===== config.mk =====
export PLATFORM = ihp-sg13g2
export DESIGN_NAME = camera_frame_writer
export DESIGN_NICKNAME = d
export VERILOG_FILES = /design/src/rtl/camera_pkg.sv /design/src/rtl/camera_pixel_decimator.sv /design/src/rtl/camera_frame_writer.sv
export SDC_FILE = /design/constraint.sdc
export NUM_CORES = 1
export LEC_CHECK = 0
export ABC_AREA = 1
export BUFFER_PORTS_ARGS = -buffer_cell sg13g2_buf_2
export CORE_UTILIZATION = 45
export CTS_BUF_LIST = sg13g2_buf_4 sg13g2_buf_8
export CTS_CLUSTER_SIZE = 8
export DETAILED_ROUTE_END_ITERATION = 8
export HOLD_SLACK_MARGIN = 0.05
export PLACE_DENSITY_LB_ADDON = 0.2
export SKIP_LAST_GASP = 1
export SYNTH_ARGS = -nofsm -noshare
export SYNTH_HDL_FRONTEND = slang
export SYNTH_SLANG_ARGS = --single-unit

===== constraint.sdc =====
create_clock -name camera_clk -period 1.19 [get_ports camera_clk]
set_input_delay 0.1785 -clock camera_clk [delete_from_list [all_inputs] [get_ports camera_clk]]
set_output_delay 0.1785 -clock camera_clk [all_outputs]
set_load 0.03 [all_outputs]

===== src/rtl/camera_pkg.sv =====
// ---------------------------------------------------------------------------
// camera_pkg : shared states, mode encodings and pixel conversion for the
//              camera frame writer.
// Revision   : 1.0  initial release
// ---------------------------------------------------------------------------
`default_nettype none

package camera_pkg;

  typedef enum logic [1:0] {
    ST_IDLE    = 2'd0,
    ST_ARMED   = 2'd1,
    ST_CAPTURE = 2'd2,
    ST_HOLD    = 2'd3
  } cam_state_t;

  localparam logic [1:0] MODE_STOP   = 2'b00;
  localparam logic [1:0] MODE_CONT   = 2'b01;
  localparam logic [1:0] MODE_SINGLE = 2'b10;
  localparam logic [1:0] MODE_RSVD   = 2'b11;

  // Keep the top four bits of each RGB565 channel.
  function automatic logic [11:0] rgb565_to_rgb444(input logic [15:0] p);
    return {p[15:12], p[10:7], p[4:1]};
  endfunction

endpackage

`default_nettype wire


===== src/rtl/camera_pixel_decimator.sv =====
// ---------------------------------------------------------------------------
// camera_pixel_decimator : x/y raster counters, decimation keep strobe and
//                          linear write address for one captured frame.
// Revision               : 1.0  initial release
// ---------------------------------------------------------------------------
`default_nettype none

module camera_pixel_decimator #(
  parameter int H_ACTIVE = 640,
  parameter int V_ACTIVE = 480,
  parameter int DECIM    = 1,
  parameter int ADDR_W   = 19
) (
  input  logic              clk,
  input  logic              reset,
  input  logic              clear,
  input  logic              advance,
  output logic              keep,
  output logic              y_over,
  output logic [ADDR_W-1:0] addr
);

  localparam int XW = $clog2(H_ACTIVE + 1);
  localparam int YW = $clog2(V_ACTIVE + 1);
  localparam logic [XW-1:0] X_LAST = XW'(H_ACTIVE - 1);
  localparam logic [XW-1:0] X_MASK = XW'(DECIM - 1);
  localparam logic [YW-1:0] Y_MASK = YW'(DECIM - 1);
  localparam logic [YW-1:0] Y_END  = YW'(V_ACTIVE);

  logic [XW-1:0] x;
  logic [YW-1:0] y;

  // y parks at V_ACTIVE once the frame is full, so extra lines never wrap.
  assign y_over = (y == Y_END);
  assign keep   = !y_over && ((x & X_MASK) == '0) && ((y & Y_MASK) == '0);

  always_ff @(posedge clk) begin
    if (reset || clear) begin
      x    <= '0;
      y    <= '0;
      addr <= '0;
    end else if (advance && !y_over) begin
      if (keep) begin
        addr <= addr + ADDR_W'(1);
      end
      if (x == X_LAST) begin
        x <= '0;
        y <= y + YW'(1);
      end else begin
        x <= x + XW'(1);
      end
    end
  end

endmodule

`default_nettype wire


===== src/rtl/camera_frame_writer.sv =====
// ---------------------------------------------------------------------------
// camera_frame_writer : captures decimated camera frames into a frame buffer,
//                       optional double buffering via
//                       CAMERA_FRAME_WRITER_DOUBLE_BUFFER_EN.
// Revision            : 1.0  initial release
// ---------------------------------------------------------------------------
`default_nettype none

module camera_frame_writer
  import camera_pkg::*;
#(
  parameter int H_ACTIVE = 640,
  parameter int V_ACTIVE = 480,
  parameter int DECIM    = 1,
  parameter int DATA_W   = 12,
  parameter int ADDR_W   = 19
) (
  input  logic              camera_clk,
  input  logic              reset,
  input  logic              camera_pixel_valid,
  input  logic [15:0]       camera_pixel,
  input  logic              camera_frame_done,
  input  logic [1:0]        mode,
  input  logic              capture_frame,
  output logic [ADDR_W:0]   memory_addr,
  output logic [DATA_W-1:0] memory_data,
  output logic              memory_we,
  output logic              busy,
  output logic [7:0]        frame_count,
  output logic              read_bank,
  output logic              frame_short,
  output logic              overflow
);

  localparam int FULL = (H_ACTIVE / DECIM) * (V_ACTIVE / DECIM);

  cam_state_t state, state_next;

  logic              capture_prev;
  logic              capture_rise;
  logic              stop;
  logic              start_capture;
  logic              in_capture;
  logic              pixel_step;
  logic              close_frame;
  logic              keep;
  logic              y_over;
  logic              write_now;
  logic              overflow_hit;
  logic              frame_is_short;
  logic              write_bank;
  logic [ADDR_W-1:0] wr_addr;
  logic [ADDR_W:0]   wcount_next;
  logic [DATA_W-1:0] pixel_data;

  assign capture_rise   = capture_frame && !capture_prev;
  assign stop           = (mode == MODE_STOP) || (mode == MODE_RSVD);
  assign in_capture     = (state == ST_CAPTURE);
  assign start_capture  = (state == ST_ARMED) && camera_frame_done && !stop;
  assign pixel_step     = in_capture && camera_pixel_valid && !stop;
  assign close_frame    = in_capture && camera_frame_done && !stop;
  assign write_now      = pixel_step && keep;
  assign overflow_hit   = pixel_step && y_over;
  // A pixel coinciding with frame_done still counts towards completeness.
  assign wcount_next    = {1'b0, wr_addr} + (ADDR_W + 1)'(write_now);
  assign frame_is_short = (wcount_next < (ADDR_W + 1)'(FULL));
  assign busy           = (state == ST_ARMED) || (state == ST_CAPTURE);

  camera_pixel_decimator #(
    .H_ACTIVE (H_ACTIVE),
    .V_ACTIVE (V_ACTIVE),
    .DECIM    (DECIM),
    .ADDR_W   (ADDR_W)
  ) u_decim (
    .clk     (camera_clk),
    .reset   (reset),
    .clear   (start_capture),
    .advance (pixel_step),
    .keep    (keep),
    .y_over  (y_over),
    .addr    (wr_addr)
  );

  generate
    if (DATA_W == 12) begin : g_rgb444
      assign pixel_data = rgb565_to_rgb444(camera_pixel);
    end else begin : g_rgb565
      assign pixel_data = camera_pixel;
    end
  endgenerate

`ifdef CAMERA_FRAME_WRITER_DOUBLE_BUFFER_EN
  logic read_bank_q;
  always_ff @(posedge camera_clk) begin
    if (reset) begin
      write_bank  <= 1'b0;
      read_bank_q <= 1'b0;
    end else if (close_frame) begin
      read_bank_q <= write_bank;
      write_bank  <= ~write_bank;
    end
  end
  assign read_bank = read_bank_q;
`else
  assign write_bank = 1'b0;
  assign read_bank  = 1'b0;
`endif

  always_comb begin
    state_next = state;
    if (stop) begin
      state_next = ST_IDLE;
    end else begin
      case (state)
        ST_IDLE:
          if ((mode == MODE_CONT) || ((mode == MODE_SINGLE) && capture_rise))
            state_next = ST_ARMED;
        ST_ARMED:
          if (camera_frame_done) state_next = ST_CAPTURE;
        ST_CAPTURE:
          if (camera_frame_done)
            state_next = (mode == MODE_CONT) ? ST_ARMED : ST_HOLD;
        ST_HOLD:
          if (!capture_frame) state_next = ST_IDLE;
        default:
          state_next = ST_IDLE;
      endcase
    end
  end

  always_ff @(posedge camera_clk) begin
    if (reset) begin
      state        <= ST_IDLE;
      capture_prev <= 1'b0;
      memory_we    <= 1'b0;
      memory_addr  <= '0;
      memory_data  <= '0;
      frame_count  <= 8'd0;
      frame_short  <= 1'b0;
      overflow     <= 1'b0;
    end else begin
      state        <= state_next;
      capture_prev <= capture_frame;
      memory_we    <= write_now;
      if (write_now) begin
        memory_addr <= {write_bank, wr_addr};
        memory_data <= pixel_data;
      end
      if (start_capture) begin
        frame_short <= 1'b0;
        overflow    <= 1'b0;
      end else begin
        if (overflow_hit) overflow <= 1'b1;
        if (close_frame && frame_is_short) frame_short <= 1'b1;
      end
      if (close_frame) frame_count <= frame_count + 8'd1;
    end
  end

endmodule

`default_nettype wire


### Word level (Yosys, flattened, before mapping)

Index checks and enable logic that the tools add are counted.

* register bits: 83
* output and inout port bits: 45
* bits of input ports: 23
* word-level logic and storage cells: 62

* magnitude comparators: 1
* multiplexer cells: 7
* add/subtract/negate cells: 5
* bitwise logic cells: 1
* equal/unequal tests: 12
* reduce and logical (&&, ||, !) cells: 25

Operator list (number)
* $add A19 B1 Y20: 1
* $lt A20 B19 Y1 const B: 1
* $add A19 B1 Y19 const B: 1
* $logic_and A1 B1 Y1: 11
* $add A10 B1 Y10 const B: 1
* $eq A10 B10 Y1 const B: 1
* $mux W10: 1
* $mux W2: 5
* $add A9 B1 Y9 const B: 1
* $eq A9 B9 Y1 const B: 1
* $add A8 B1 Y8 const B: 1
* $eq A2 B2 Y1 const B: 4
* $ne A2 B2 Y1 const B: 4
* $pmux W2 S4: 1
* $eq A2 B1 Y1 const B: 2
* $logic_not A2 Y1: 2
* $logic_or A1 B1 Y1: 4
* $reduce_and A2 Y1: 2
* $reduce_and A4 Y1: 1
* $reduce_or A2 Y1: 2
* $logic_not A1 Y1: 3
* $not A1 Y1: 1

### Longest topological paths before layout

Gate-level depths: netlist (run 1).

* word-level depth: 8
* depth in mapped cells: 14
* gate-level depth less buffers: 14

### Hierarchy

From an unflattened synthesis (run 1), not the netlist that was laid out.

* cell total of the unflattened synthesis: 453
* area, all modules: 7059.8 um^2

By module, submodules not included
* camera_frame_writer: instances 1, cells an instance 245, area an instance 3808.4 um^2, seq. area each 2204.5 um^2
* camera_pixel_decimator: instances 1, cells an instance 208, area an instance 3251.4 um^2, seq. area each 1861.6 um^2

### Worst setup path before layout (run 1)

Ideal clock, no wire load.

* kind: reg-to-reg
* start point: reg u_decim.x[1]
* end point: reg u_decim.y[5]
* period minus slack after synthesis: 1.233 ns
* library setup time: 0.119 ns
* setup slack: -0.043 ns
* data required time: 1.071 ns
* buffers on the path: 0
* cell stages (with the launch flop): 11
* arrival time: 1.114 ns
* cell sequence: dfrbpq_1 > nand3_1 > nor2b_1 > nand3_1 > nor3_2 > nand2_2 > nor3_2 > and2_2 > nand3_1 > nand2_1 > nor2_1

* word-level cells in the longest chain between the ends: 2

RTL lines
* start: declaration: line camera_pixel_decimator.sv:30 `logic [XW-1:0] x;`
* start signal: assignment: line camera_pixel_decimator.sv:50 `x <= x + XW'(1);`
* $eq A10 B10 Y1: line camera_pixel_decimator.sv:46 `if (x == X_LAST) begin`
* $reduce_and A2 Y1 (no line)
* end signal: assignment: line camera_pixel_decimator.sv:48 `y <= y + YW'(1);`
* end: declaration: line camera_pixel_decimator.sv:31 `logic [YW-1:0] y;`

Every way passes these cells.
A chain may end at the register's enable or synchronous reset.

### Final worst setup path (run 1)

* start point: reg state[1]
* end point: reg u_decim.y[5]

* word-level cells in the longest chain between the ends: 5
* elaborated cells on any way between the ends: 9
* those cells by class: 2 x eq/ne; 7 x reduce/logical

RTL lines
* start: declaration: line camera_frame_writer.sv:37 `cam_state_t state, state_next;`
* start signal: assignment: line camera_frame_writer.sv:142 `state <= state_next;`
* $eq A2 B2 Y1: line camera_frame_writer.sv:58 `assign in_capture = (state == ST_CAPTURE);`
* $logic_and A1 B1 Y1 (2 in series): line camera_frame_writer.sv:60 `assign pixel_step = in_capture && camera_pixel_valid && !stop;`
* $logic_and A1 B1 Y1: line camera_pixel_decimator.sv:42 `end else if (advance && !y_over) begin`
* $reduce_and A2 Y1 (no line)

Parallel ways exist; a longest one is shown, timed or not.

==> impl_metrics.csv, run 1 <==
group,metric,value,unit
cells_and_area,syn_to_final_growth,47.00,%
clock_network,path_clk_slew,0.04,ns
synthesis,synthCells,486,
setup_path,crit_fanout,5,
detailed_routing,routedWlPerCell,17.71,µm
synthesis,synth-seq-cells,83,
job,max_cap_violations,0,
status,violations,"fanout limit, setup timing",
global_routing,grt_first_pass_wirelength,23050,µm
sta,slew_viol_final,0,
detailed_routing,drt-total-wl,14410,µm
floorplan,taps,0,
cells_and_area,drive_gt1_share,22.97,%
floorplan,start_util,46.17,%
place,place_area,9380,µm²
detailed_routing,metal4_length,501,µm
synthesis,yosys.area.top_type_share,55.50,%
global_routing,globalRouteTotalUtil,7.474,%
sta,fin_crit_sh,111.9,%
synthesis,syn_area,7327,µm²
clock_network,ctsHtreeMaxLevel,4,
sta,tightest_slew,0.2580,ns
setup_path,critPathBufInv,2,
setup_path,crit_required,1.41,ns
place,io_buffers,61,
setup_path,r2r-end,"u_decim.y[5]$_SDFFE_PP0P_",
setup_path,crit_path_end_kind,"flip-flop",
setup_path,crit_type,"flip-flop to flip-flop",
detailed_routing,wl_metal2,8043,µm
synthesis,synth_warnings,1,
floorplan,die-area,26440,µm²
detailed_routing,vias,4003,
place,gp_congestion,0.4501,
sta,layout_setup_ws,-0.1416,ns
clock_network,cts_tree,"done",
synthesis,post_synth.cell_area_avg,15.08,µm²
setup_path,r2r_setup_slack,-0.14,ns
global_routing,grt_pass1_vias,3870,
setup_path,critPathArrivalTime,1.55,ns
sta,fin_crit,1.332,ns
clock_network,insertion_delay,0.33,ns
cells_and_area,final_util,67.88,%
clock_network,clockBufferDepth,2,
setup_path,cp_common_cell,"nand2_2",
sta,hold_viol_final,0,
sta,maxClockFrequency,751.0,MHz
floorplan,num_io_pins,68,
detailed_routing,drc,0,
min_path,min_to,"memory_data[10]$_SDFFE_PP0P_",
power_and_ir_drop,p_per_area,558.2,nW/µm²
detailed_routing,drt_iter0_drc,144,
sta,rsz0062_at_grt,"yes",
power_and_ir_drop,p_leak,384.4,nW
global_routing,grt_max_degree,17,
clock_network,cts_root_buf,"buf_4",
clock_network,numCtsBuffers,17,
setup_path,r2r_cells,13,
min_path,min_from,"camera_pixel[14]",
detailed_routing,ant_nets,0,
synthesis,synthFlopType,"dfrbpq_1",
synthesis,yosysTopAreaCell,"dfrbpq_1",
setup_path,cpPeakStageDelay,0.19,ns
sta,fin_skew,0.003305,ns
min_path,min_path_type,"primary input to flip-flop",
global_routing,overflow,0,
setup_path,critPathLaunchType,"flip-flop",
cells_and_area,final_nets,826,
cells_and_area,diodes,0,
setup_path,path_cells,"inv_2 > nor2_2 > nand2_2 > nor2_2 > buf_2 > nand2_2 > nor3_2 > nand2_2 > nor3_2 > and2_2 > nand3_1 > nand2_1 > nor2_1",
global_routing,antenna_found_initial,0,
setup_path,worst_path_max_delay_cell,"dfrbpq_2",
status,status,"complete, but fails checks",
cells_and_area,postLayoutCellArea,10770,µm²
setup_path,r2r_start,"state[1]$_SDFFE_PP0P_",
clock_network,cts.sinks,83,
detailed_routing,first_pass_iters,5,
synthesis,ys_types,25,
power_and_ir_drop,vdd_drop_max,7.509,mV
detailed_routing,route.metal3.wl,5867,µm
sta,setup_viol,39,
synthesis,synth_area_leaders,"dfrbpq_1, nand2_1, nor2_1",
sta,drv_fanout,1,
synthesis,synth-seq-area-share,55.50,%
floorplan,core,15870,µm²
floorplan,die_height,162.6,µm
detailed_routing,routed_via_density,4.918,
sta,slew_headroom,89.71,%
floorplan,die_x,162.6,µm
floorplan,row_count,33,
setup_path,cp_top_family,"simple AND/OR/NAND/NOR gates",
place,dp_hpwl,10640,µm
min_path,holdPathStages,3,
==> cell families (layout without fill, tap and decap cells) <==
group / count (synthesis) / after routing / synth area share (%)
flops: 83 / 83 / 55.50
other cells: 2 / 85 / 0.1981
xor+xnor: 7 / 7 / 1.387
buf+inv: 82 / 327 / 6.612
simple gates: 226 / 226 / 25.56
compound gates: 86 / 86 / 10.75
==> registers in the layout (all words and copies together) (netlist names) <==
| register | flops |
|---|---|
| capture_prev | 1 |
| frame_count | 8 |
| frame_short | 1 |
| memory_addr | 19 |
| memory_data | 12 |
| memory_we | 1 |
| overflow | 1 |
| state | 2 |
| u_decim.addr | 19 |
| u_decim.x | 10 |
| u_decim.y | 9 |
==> per-stage QoR <==
step	TNS [ns]	instances	worst slack [ns]	hold WS (ns)	total power [mW]
after floorplan	-0.08929	569	-0.04283	0.2372	4.044
after global placement	-2.843	747	-0.1137	0.2736	4.148
after detailed placement	-3.836	747	-0.1271	0.2784	4.154
after CTS	-1.254	810	-0.08329	0.05073	5.999
after global routing	-8.078	814	-0.2521	0.05449	6.212
final	-2.171	814	-0.1416	0.06293	6.012
==> report_power, final <==
part           internal (mW)  switching [mW]
Clock                   1.05           0.763
Combinational          0.158           0.205
Sequential              3.83          0.0136
Total                   5.03           0.981
==> cell usage after synthesis, types with 7 or more instances <==
library cell	n
a21oi_1	51
nand2_1	70
buf_1	16
o21ai_1	33
dfrbpq_1	83
and2_1	8
nor2_1	65
inv_1	63
nor3_1	38
nor2b_1	7
nand3_1	14
xnor2_1	7
==> routing by layer <==
metal,global-route usage [%],share of wire (%),vias up
Metal5,0,0,-
Metal4,0,3.5,0
Metal3,11.05,41,106
Metal2,19.84,56,1697
Metal1,-,-,2200
==> final cells by class <==
cell class,instances,area [µm²]
Clock buffer,17,391.9
Clock inverter,13,70.76
Fill cell,772,5097
Inverter,64,368.3
Multi-Input combinational cell,319,2994
Sequential cell,83,4070
Tie cell,85,616.9
Timing Repair Buffer,233,2259
==> repair_timing <==
item	4_1_cts	5_1_grt
endpoints found under the setup margin	51	77
setup buffers	25	9
endpoints found under the hold margin	7	4
pin swaps	4	24
gates resized for setup	17	87
hold buffers	8	4
==> tightest hold or removal path, cell delays in order <==
cell     delay, ns
buf_2         0.06
o21ai_1       0.08
a21oi_1       0.04
==> worst max path at each step <==
stage                              start  cells after the start                   endpoint  slack, ns
4_1_cts            state[1]$_SDFFE_PP0P_                     13  u_decim.y[5]$_SDFFE_PP0P_      -0.08
5_1_grt            state[1]$_SDFFE_PP0P_                     15   frame_short$_SDFFE_PP0P_      -0.25
2_1_floorplan  u_decim.x[1]$_SDFFE_PP0P_                     10  u_decim.y[5]$_SDFFE_PP0P_      -0.04
3_5_place_dp                     mode[1]                     12  u_decim.y[5]$_SDFFE_PP0P_      -0.13
6_report           state[1]$_SDFFE_PP0P_                     13  u_decim.y[5]$_SDFFE_PP0P_      -0.14
3_3_place_gp                     mode[1]                     13   frame_short$_SDFFE_PP0P_      -0.11
==> placed cells by master, fill, tap and decap left out, types with 3 or more instances in the layout <==
cell,count
a21oi_1,47
buf_8,23
inv_1,68
nor2b_2,8
dlygate4sd3_1,12
buf_2,74
nand2b_1,3
nand3_1,14
buf_1,128
buf_4,9
dfrbpq_1,81
a21oi_2,4
and2_1,8
nor2_1,53
buf_16,4
o21ai_1,33
nor3_1,30
inv_2,8
nand2_1,47
xnor2_1,7
nor2b_1,3
nor3_2,12
nor2_2,14
nand2_2,26
nand4_1,4
tiehi,83
(Power assumes the default switching activity.)
==> run 2, diff against run 1 <==
--- a/config.mk
+++ b/config.mk
@@ -12,7 +12,7 @@
 export CTS_CLUSTER_SIZE = 8
 export DETAILED_ROUTE_END_ITERATION = 8
 export HOLD_SLACK_MARGIN = 0.05
-export PLACE_DENSITY_LB_ADDON = 0.2
+export PLACE_DENSITY = 0.7
 export SKIP_LAST_GASP = 1
 export SYNTH_ARGS = -nofsm -noshare
 export SYNTH_HDL_FRONTEND = slang
==> run 2 against run 1 <==
Net effect: the run still ends with fanout limit, setup timing unresolved; non-clock buffer count increased by 3; clock skew increased by 0.00098 ns; clock power about the same; critical endpoint is now state[1]$_SDFFE_PP0P_; worst setup slack improved by 0.0012 ns; global-route usage decreased by 0.091 points; highest routed layer unchanged.
==> impl_metrics.csv, run 2 (synthesis gave the netlist of run 1 again) <==
group,metric,value,unit
setup_path,crit_required,1.40,ns
global_routing,grt_max_degree,17,
floorplan,start_util,46.17,%
setup_path,cp_common_cell,"buf_1",
cells_and_area,drive_gt1_share,26.56,%
setup_path,crit_type,"flip-flop to flip-flop",
sta,drv_fanout,1,
floorplan,row_count,33,
cells_and_area,nFillCells,760,
floorplan,core,15870,µm²
place,io_buffers,61,
cells_and_area,final_cell_mix,"buf_1, tiehi, buf_2",
detailed_routing,routedWlPerCell,18.50,µm
place,placed_cells,750,
sta,tightest_slew,0.2343,ns
sta,slew_headroom,90.65,%
sta,slew_viol_final,0,
setup_path,r2r_setup_slack,-0.14,ns
detailed_routing,drt_iter0_drc,184,
global_routing,overflow,0,
global_routing,globalRouteTotalUtil,7.383,%
cells_and_area,final_nets,829,
clock_network,cts.sinks,83,
sta,whs,0.06142,ns
sta,fin_crit,1.330,ns
detailed_routing,drt-total-wl,15110,µm
floorplan,taps,0,
clock_network,clockBufferDepth,2,
clock_network,numCtsBuffers,17,
setup_path,path_cells,"inv_2 > nor2_2 > buf_2 > buf_1 > buf_1 > buf_1 > buf_1 > buf_1 > buf_1 > buf_1 > buf_1 > buf_1 > buf_1 > a21oi_2 > a21oi_2",
clock_network,insertion_delay,0.34,ns
power_and_ir_drop,vdd_drop_max,10.15,mV
sta,fin_skew,0.004289,ns
detailed_routing,routed_via_density,4.968,
global_routing,antenna_found_initial,0,
sta,layout_setup_ws,-0.1404,ns
cells_and_area,diodes,0,
setup_path,worst_path_max_delay_cell,"dfrbpq_1",
cells_and_area,register_area,4072,µm²
setup_path,crit_path_end_kind,"flip-flop",
sta,maxClockFrequency,751.6,MHz
floorplan,die_height,162.6,µm
sta,setup_viol,30,
cells_and_area,final_common_cell,"buf_1",
sta,rsz0062_at_grt,"yes",
setup_path,critPathLaunchType,"flip-flop",
status,status,"complete, but fails checks",
setup_path,cpPeakStageDelay,0.19,ns
sta,hold_viol_final,0,
detailed_routing,first_pass_iters,4,
cells_and_area,reg_top3,"memory_addr: 19 flops, u_decim.addr: 19 flops, memory_data: 12 flops",
cells_and_area,syn_to_final_growth,48.76,%
detailed_routing,ant_nets,0,
setup_path,critPathArrivalTime,1.54,ns
status,violations,"fanout limit, setup timing",
place,preCtsSetupSlack,-0.1334,ns
clock_network,cts_root_buf,"buf_4",
global_routing,grt_first_pass_wirelength,22840,µm
global_routing,grt_pass1_vias,3894,
place,gp_congestion,0.4485,
clock_network,ctsHtreeMaxLevel,4,
power_and_ir_drop,p_leak,380.1,nW
detailed_routing,drc,0,
cells_and_area,instances_no_fill,817,
power_and_ir_drop,p_per_area,551.1,nW/µm²
detailed_routing,vias,4059,
sta,fin_crit_sh,111.8,%
min_path,min_path_type,"primary input to flip-flop",
floorplan,num_io_pins,68,
floorplan,die-area,26440,µm²
floorplan,die_x,162.6,µm
job,max_cap_violations,0,
place,dp_hpwl,10720,µm
clock_network,path_clk_slew,0.03,ns
setup_path,crit_fanout,2,
cells_and_area,multi_input_area,3114,µm²
clock_network,cts_tree,"done",
cells_and_area,final_util,68.69,%
-- run 2: cell types whose count changed in the layout (fill, tap and decap cells not counted), moves of 4 or more --
| cell | delta |
|---|---|
| nor3_2 | +10 |
| buf_2 | +7 |
| nor3_1 | -10 |
| nor2_2 | +10 |
| dlygate4sd3_1 | -4 |
| nor2_1 | -10 |
| buf_8 | +9 |
-- run 2: routing by layer --
metal | GRT usage, % | share of wire (%) | wire (µm)
Metal2 | 19.76 | 59 | 8881
Metal3 | 10.74 | 39 | 5824
Metal4 | 0.06938 | 2.7 | 407
Metal5 | 0 | 0 | 0
-- run 2: timing repair --
action / CTS / global route
hold endpoints to repair: 5 / 2
setup endpoints to repair: 46 / 72
pin swaps: 6 / 34
setup buffers: 14 / 15
gates resized for setup: 23 / 111
hold buffers: 6 / 2
-- run 2: per-stage QoR --
stage | cell area [µm²] | TNS [ns] | power (mW)
floorplan | 7940 | -0.08929 | 4.044
global placement | 9453 | -2.521 | 4.155
detailed placement | 9453 | -4.044 | 4.164
CTS | 10220 | -0.7239 | 5.986
global route | 10900 | -5.759 | 6.181
finish | 10900 | -1.623 | 6.006
-- run 2: final timing paths --
kind                                                   from                            to  cells after the start
worst max-delay path                  state[1]$_SDFFE_PP0P_         state[1]$_SDFFE_PP0P_                     15
worst min register to register  memory_addr[4]$_SDFFE_PP0P_   memory_addr[4]$_SDFFE_PP0P_                      2
worst min-delay path                       camera_pixel[14]  memory_data[10]$_SDFFE_PP0P_                      3
worst max register to register        state[1]$_SDFFE_PP0P_         state[1]$_SDFFE_PP0P_                     15
-- run 2: critical path, delay by kind of cell, from the launching register on --
kind / cells / cell delay, ns
buf+inv: 12 / 0.84
flops: 1 / 0.19
compound gates: 2 / 0.12
simple gates: 1 / 0.07
-- run 2: final cells by class --
| class | count | area share, % |
|---|---|---|
| flip-flops and latches | 83 | 37.36 |
| multi-input cells | 319 | 28.57 |
| repair buffers | 236 | 20.81 |
| clock inverters | 13 | 0.6492 |
| clock buffers | 17 | 3.596 |
| tie cells | 85 | 5.660 |
| inverters | 64 | 3.363 |
-- run 2: power breakdown --
part	switching, mW	total, mW	internal, mW
combinational	0.215	0.367	0.152
clock	0.752	1.80	1.05
sequential	0.0133	3.84	3.83
==> run 3, diff against run 2 <==
--- a/config.mk
+++ b/config.mk
@@ -13,6 +13,7 @@
 export DETAILED_ROUTE_END_ITERATION = 8
 export HOLD_SLACK_MARGIN = 0.05
 export PLACE_DENSITY = 0.7
+export RECOVER_POWER = 100
 export SKIP_LAST_GASP = 1
 export SYNTH_ARGS = -nofsm -noshare
 export SYNTH_HDL_FRONTEND = slang
==> run 3 against run 2 <==
Net effect: the run still ends with fanout limit, setup timing unresolved; non-clock buffer count stayed put; via count is 0.79% lower; wire length is 0.75% lower; power is 0.16% lower; largest cell class unchanged; critical path depth stayed put; sequential power hardly changed; sequential share of layout area is 0.26 points higher; utilization is 0.48 points lower; clock skew hardly changed.
==> impl_metrics.csv, run 3 (synthesis gave the netlist of run 1 again) <==
group,metric,value,unit
status,status,"complete, but fails checks",
status,violations,"fanout limit, setup timing",
clock_network,cts_tree,"done",
sta,setup_tns,-1.695,ns
power_and_ir_drop,p_total,5.996,mW
min_path,holdPathStages,3,
min_path,min_from,"camera_pixel[14]",
sta,slew_headroom,90.65,%
floorplan,num_io_pins,68,
cells_and_area,register_area,4072,µm²
min_path,min_path_type,"primary input to flip-flop",
sta,fin_skew,0.004587,ns
floorplan,row_count,33,
place,io_buffers,61,
detailed_routing,drt_iter0_drc,179,
detailed_routing,routedWlPerCell,18.36,µm
floorplan,core,15870,µm²
sta,rsz0062_at_grt,"yes",
setup_path,crit_type,"flip-flop to flip-flop",
setup_path,r2r_setup_slack,-0.15,ns
cells_and_area,reg_top3,"memory_addr: 19 flops, u_decim.addr: 19 flops, memory_data: 12 flops",
floorplan,taps,0,
detailed_routing,drt-total-wl,15000,µm
global_routing,overflow,0,
cells_and_area,final_util,68.21,%
sta,hold_viol_final,0,
job,max_cap_violations,0,
setup_path,critPathArrivalTime,1.55,ns
detailed_routing,drc,0,
cells_and_area,drive_gt1_share,21.42,%
global_routing,grt_first_pass_wirelength,22840,µm
cells_and_area,multi_input_area,3114,µm²
sta,tightest_slew,0.2343,ns
clock_network,insertion_delay,0.34,ns
global_routing,grt_max_degree,17,
cells_and_area,final_nets,829,
power_and_ir_drop,p_leak,376.8,nW
clock_network,path_clk_slew,0.03,ns
global_routing,antenna_found_initial,0,
cells_and_area,diodes,0,
detailed_routing,first_pass_iters,4,
floorplan,die_height,162.6,µm
clock_network,clockBufferDepth,2,
clock_network,cts.sinks,83,
place,place_area,9453,µm²
global_routing,globalRouteTotalUtil,7.383,%
sta,maxClockFrequency,746.4,MHz
setup_path,critPathLaunchType,"flip-flop",
setup_path,crit_path_end_kind,"flip-flop",
floorplan,die_x,162.6,µm
sta,setup_viol,30,
clock_network,cts_root_buf,"buf_4",
setup_path,crit_required,1.40,ns
setup_path,r2r_cells,15,
cells_and_area,final_common_cell,"buf_1",
sta,drv_fanout,1,
floorplan,die-area,26440,µm²
setup_path,r2r_start,"state[1]$_SDFFE_PP0P_",
clock_network,numCtsBuffers,17,
cells_and_area,syn_to_final_growth,47.72,%
detailed_routing,routed_via_density,4.929,
place,gp_congestion,0.4485,
cells_and_area,nFillCells,787,
sta,fin_crit_sh,112.6,%
detailed_routing,ant_nets,0,
setup_path,crit_fanout,2,
cells_and_area,postLayoutCellArea,10820,µm²
sta,layout_setup_ws,-0.1497,ns
min_path,min_to,"memory_data[10]$_SDFFE_PP0P_",
global_routing,grt_pass1_vias,3894,
sta,slew_viol_final,0,
setup_path,r2r-end,"state[1]$_SDFFE_PP0P_",
cells_and_area,final_cell_mix,"buf_1, tiehi, dfrbpq_1",
power_and_ir_drop,p_per_area,554.0,nW/µm²
place,dp_hpwl,10720,µm
sta,fin_crit,1.340,ns
power_and_ir_drop,vdd_drop_max,10.88,mV
floorplan,start_util,46.17,%
detailed_routing,vias,4027,
clock_network,ctsHtreeMaxLevel,4,
==> run 3: cell count changes in the layout (fill, tap and decap cells not counted) <==
cell,change
buf_1,+42
buf_2,-42
==> run 3: metrics by stage <==
step / hold WS, ns / setup WS, ns / cells
CTS: 0.05155 / -0.07882 / 800
floorplan: 0.2372 / -0.04283 / 569
detailed placement: 0.2802 / -0.1334 / 750
global route: 0.05045 / -0.2417 / 817
finish: 0.06065 / -0.1497 / 817
global placement: 0.2734 / -0.1111 / 750
==> run 3: power breakdown <==
part	switching (mW)	internal, mW	total, mW
clock network	0.751	1.05	1.80
logic	0.213	0.146	0.359
registers	0.0128	3.83	3.84
==> run 3: final cells by class <==
cell class	instances	area share [%]
multi-input combinational	319	28.77
clock inverter	13	0.6538
inverter	64	3.386
timing repair buffer	236	20.25
tie	85	5.700
clock buffer	17	3.621
sequential	83	37.62
==> run 3: how the worst max path moves through the flow <==
stage / startpoint / slack (ns) / to
2_1_floorplan: u_decim.x[1]$_SDFFE_PP0P_ / -0.04 / u_decim.y[5]$_SDFFE_PP0P_
3_3_place_gp: mode[1] / -0.11 / frame_short$_SDFFE_PP0P_
3_5_place_dp: mode[1] / -0.13 / frame_short$_SDFFE_PP0P_
4_1_cts: state[1]$_SDFFE_PP0P_ / -0.08 / frame_short$_SDFFE_PP0P_
5_1_grt: state[1]$_SDFFE_PP0P_ / -0.24 / frame_short$_SDFFE_PP0P_
6_report: state[1]$_SDFFE_PP0P_ / -0.15 / state[1]$_SDFFE_PP0P_
==> run 3: layer usage <==
layer   global-route usage [%]  vias to the layer above  routed length (µm)
Metal1                       -                     2203                   -
Metal2                   19.76                     1727                8784
Metal3                   10.74                       95                5745
Metal4                 0.06938                        2                 452
Metal5                       0                        -                  18
==> run 3: worst max-delay path, stage by stage, from the launching register on <==
cell and delay (ns):
dfrbpq_1 0.19, inv_2 0.04, nor2_2 0.07, buf_2 0.10
buf_1 0.07, buf_1 0.07, buf_1 0.07, buf_1 0.06
buf_1 0.07, buf_1 0.07, buf_1 0.07, buf_1 0.06
buf_1 0.08, buf_1 0.08, a21oi_2 0.06, a21oi_2 0.06
==> run 3: timing repair <==
| item | in CTS | in global routing |
|---|---|---|
| pin swaps | 6 | 34 |
| resized for setup | 23 | 111 |
| hold endpoints to repair | 5 | 2 |
| hold buffers | 6 | 2 |
| endpoints found under the setup margin | 46 | 72 |
| setup buffers | 14 | 15 |
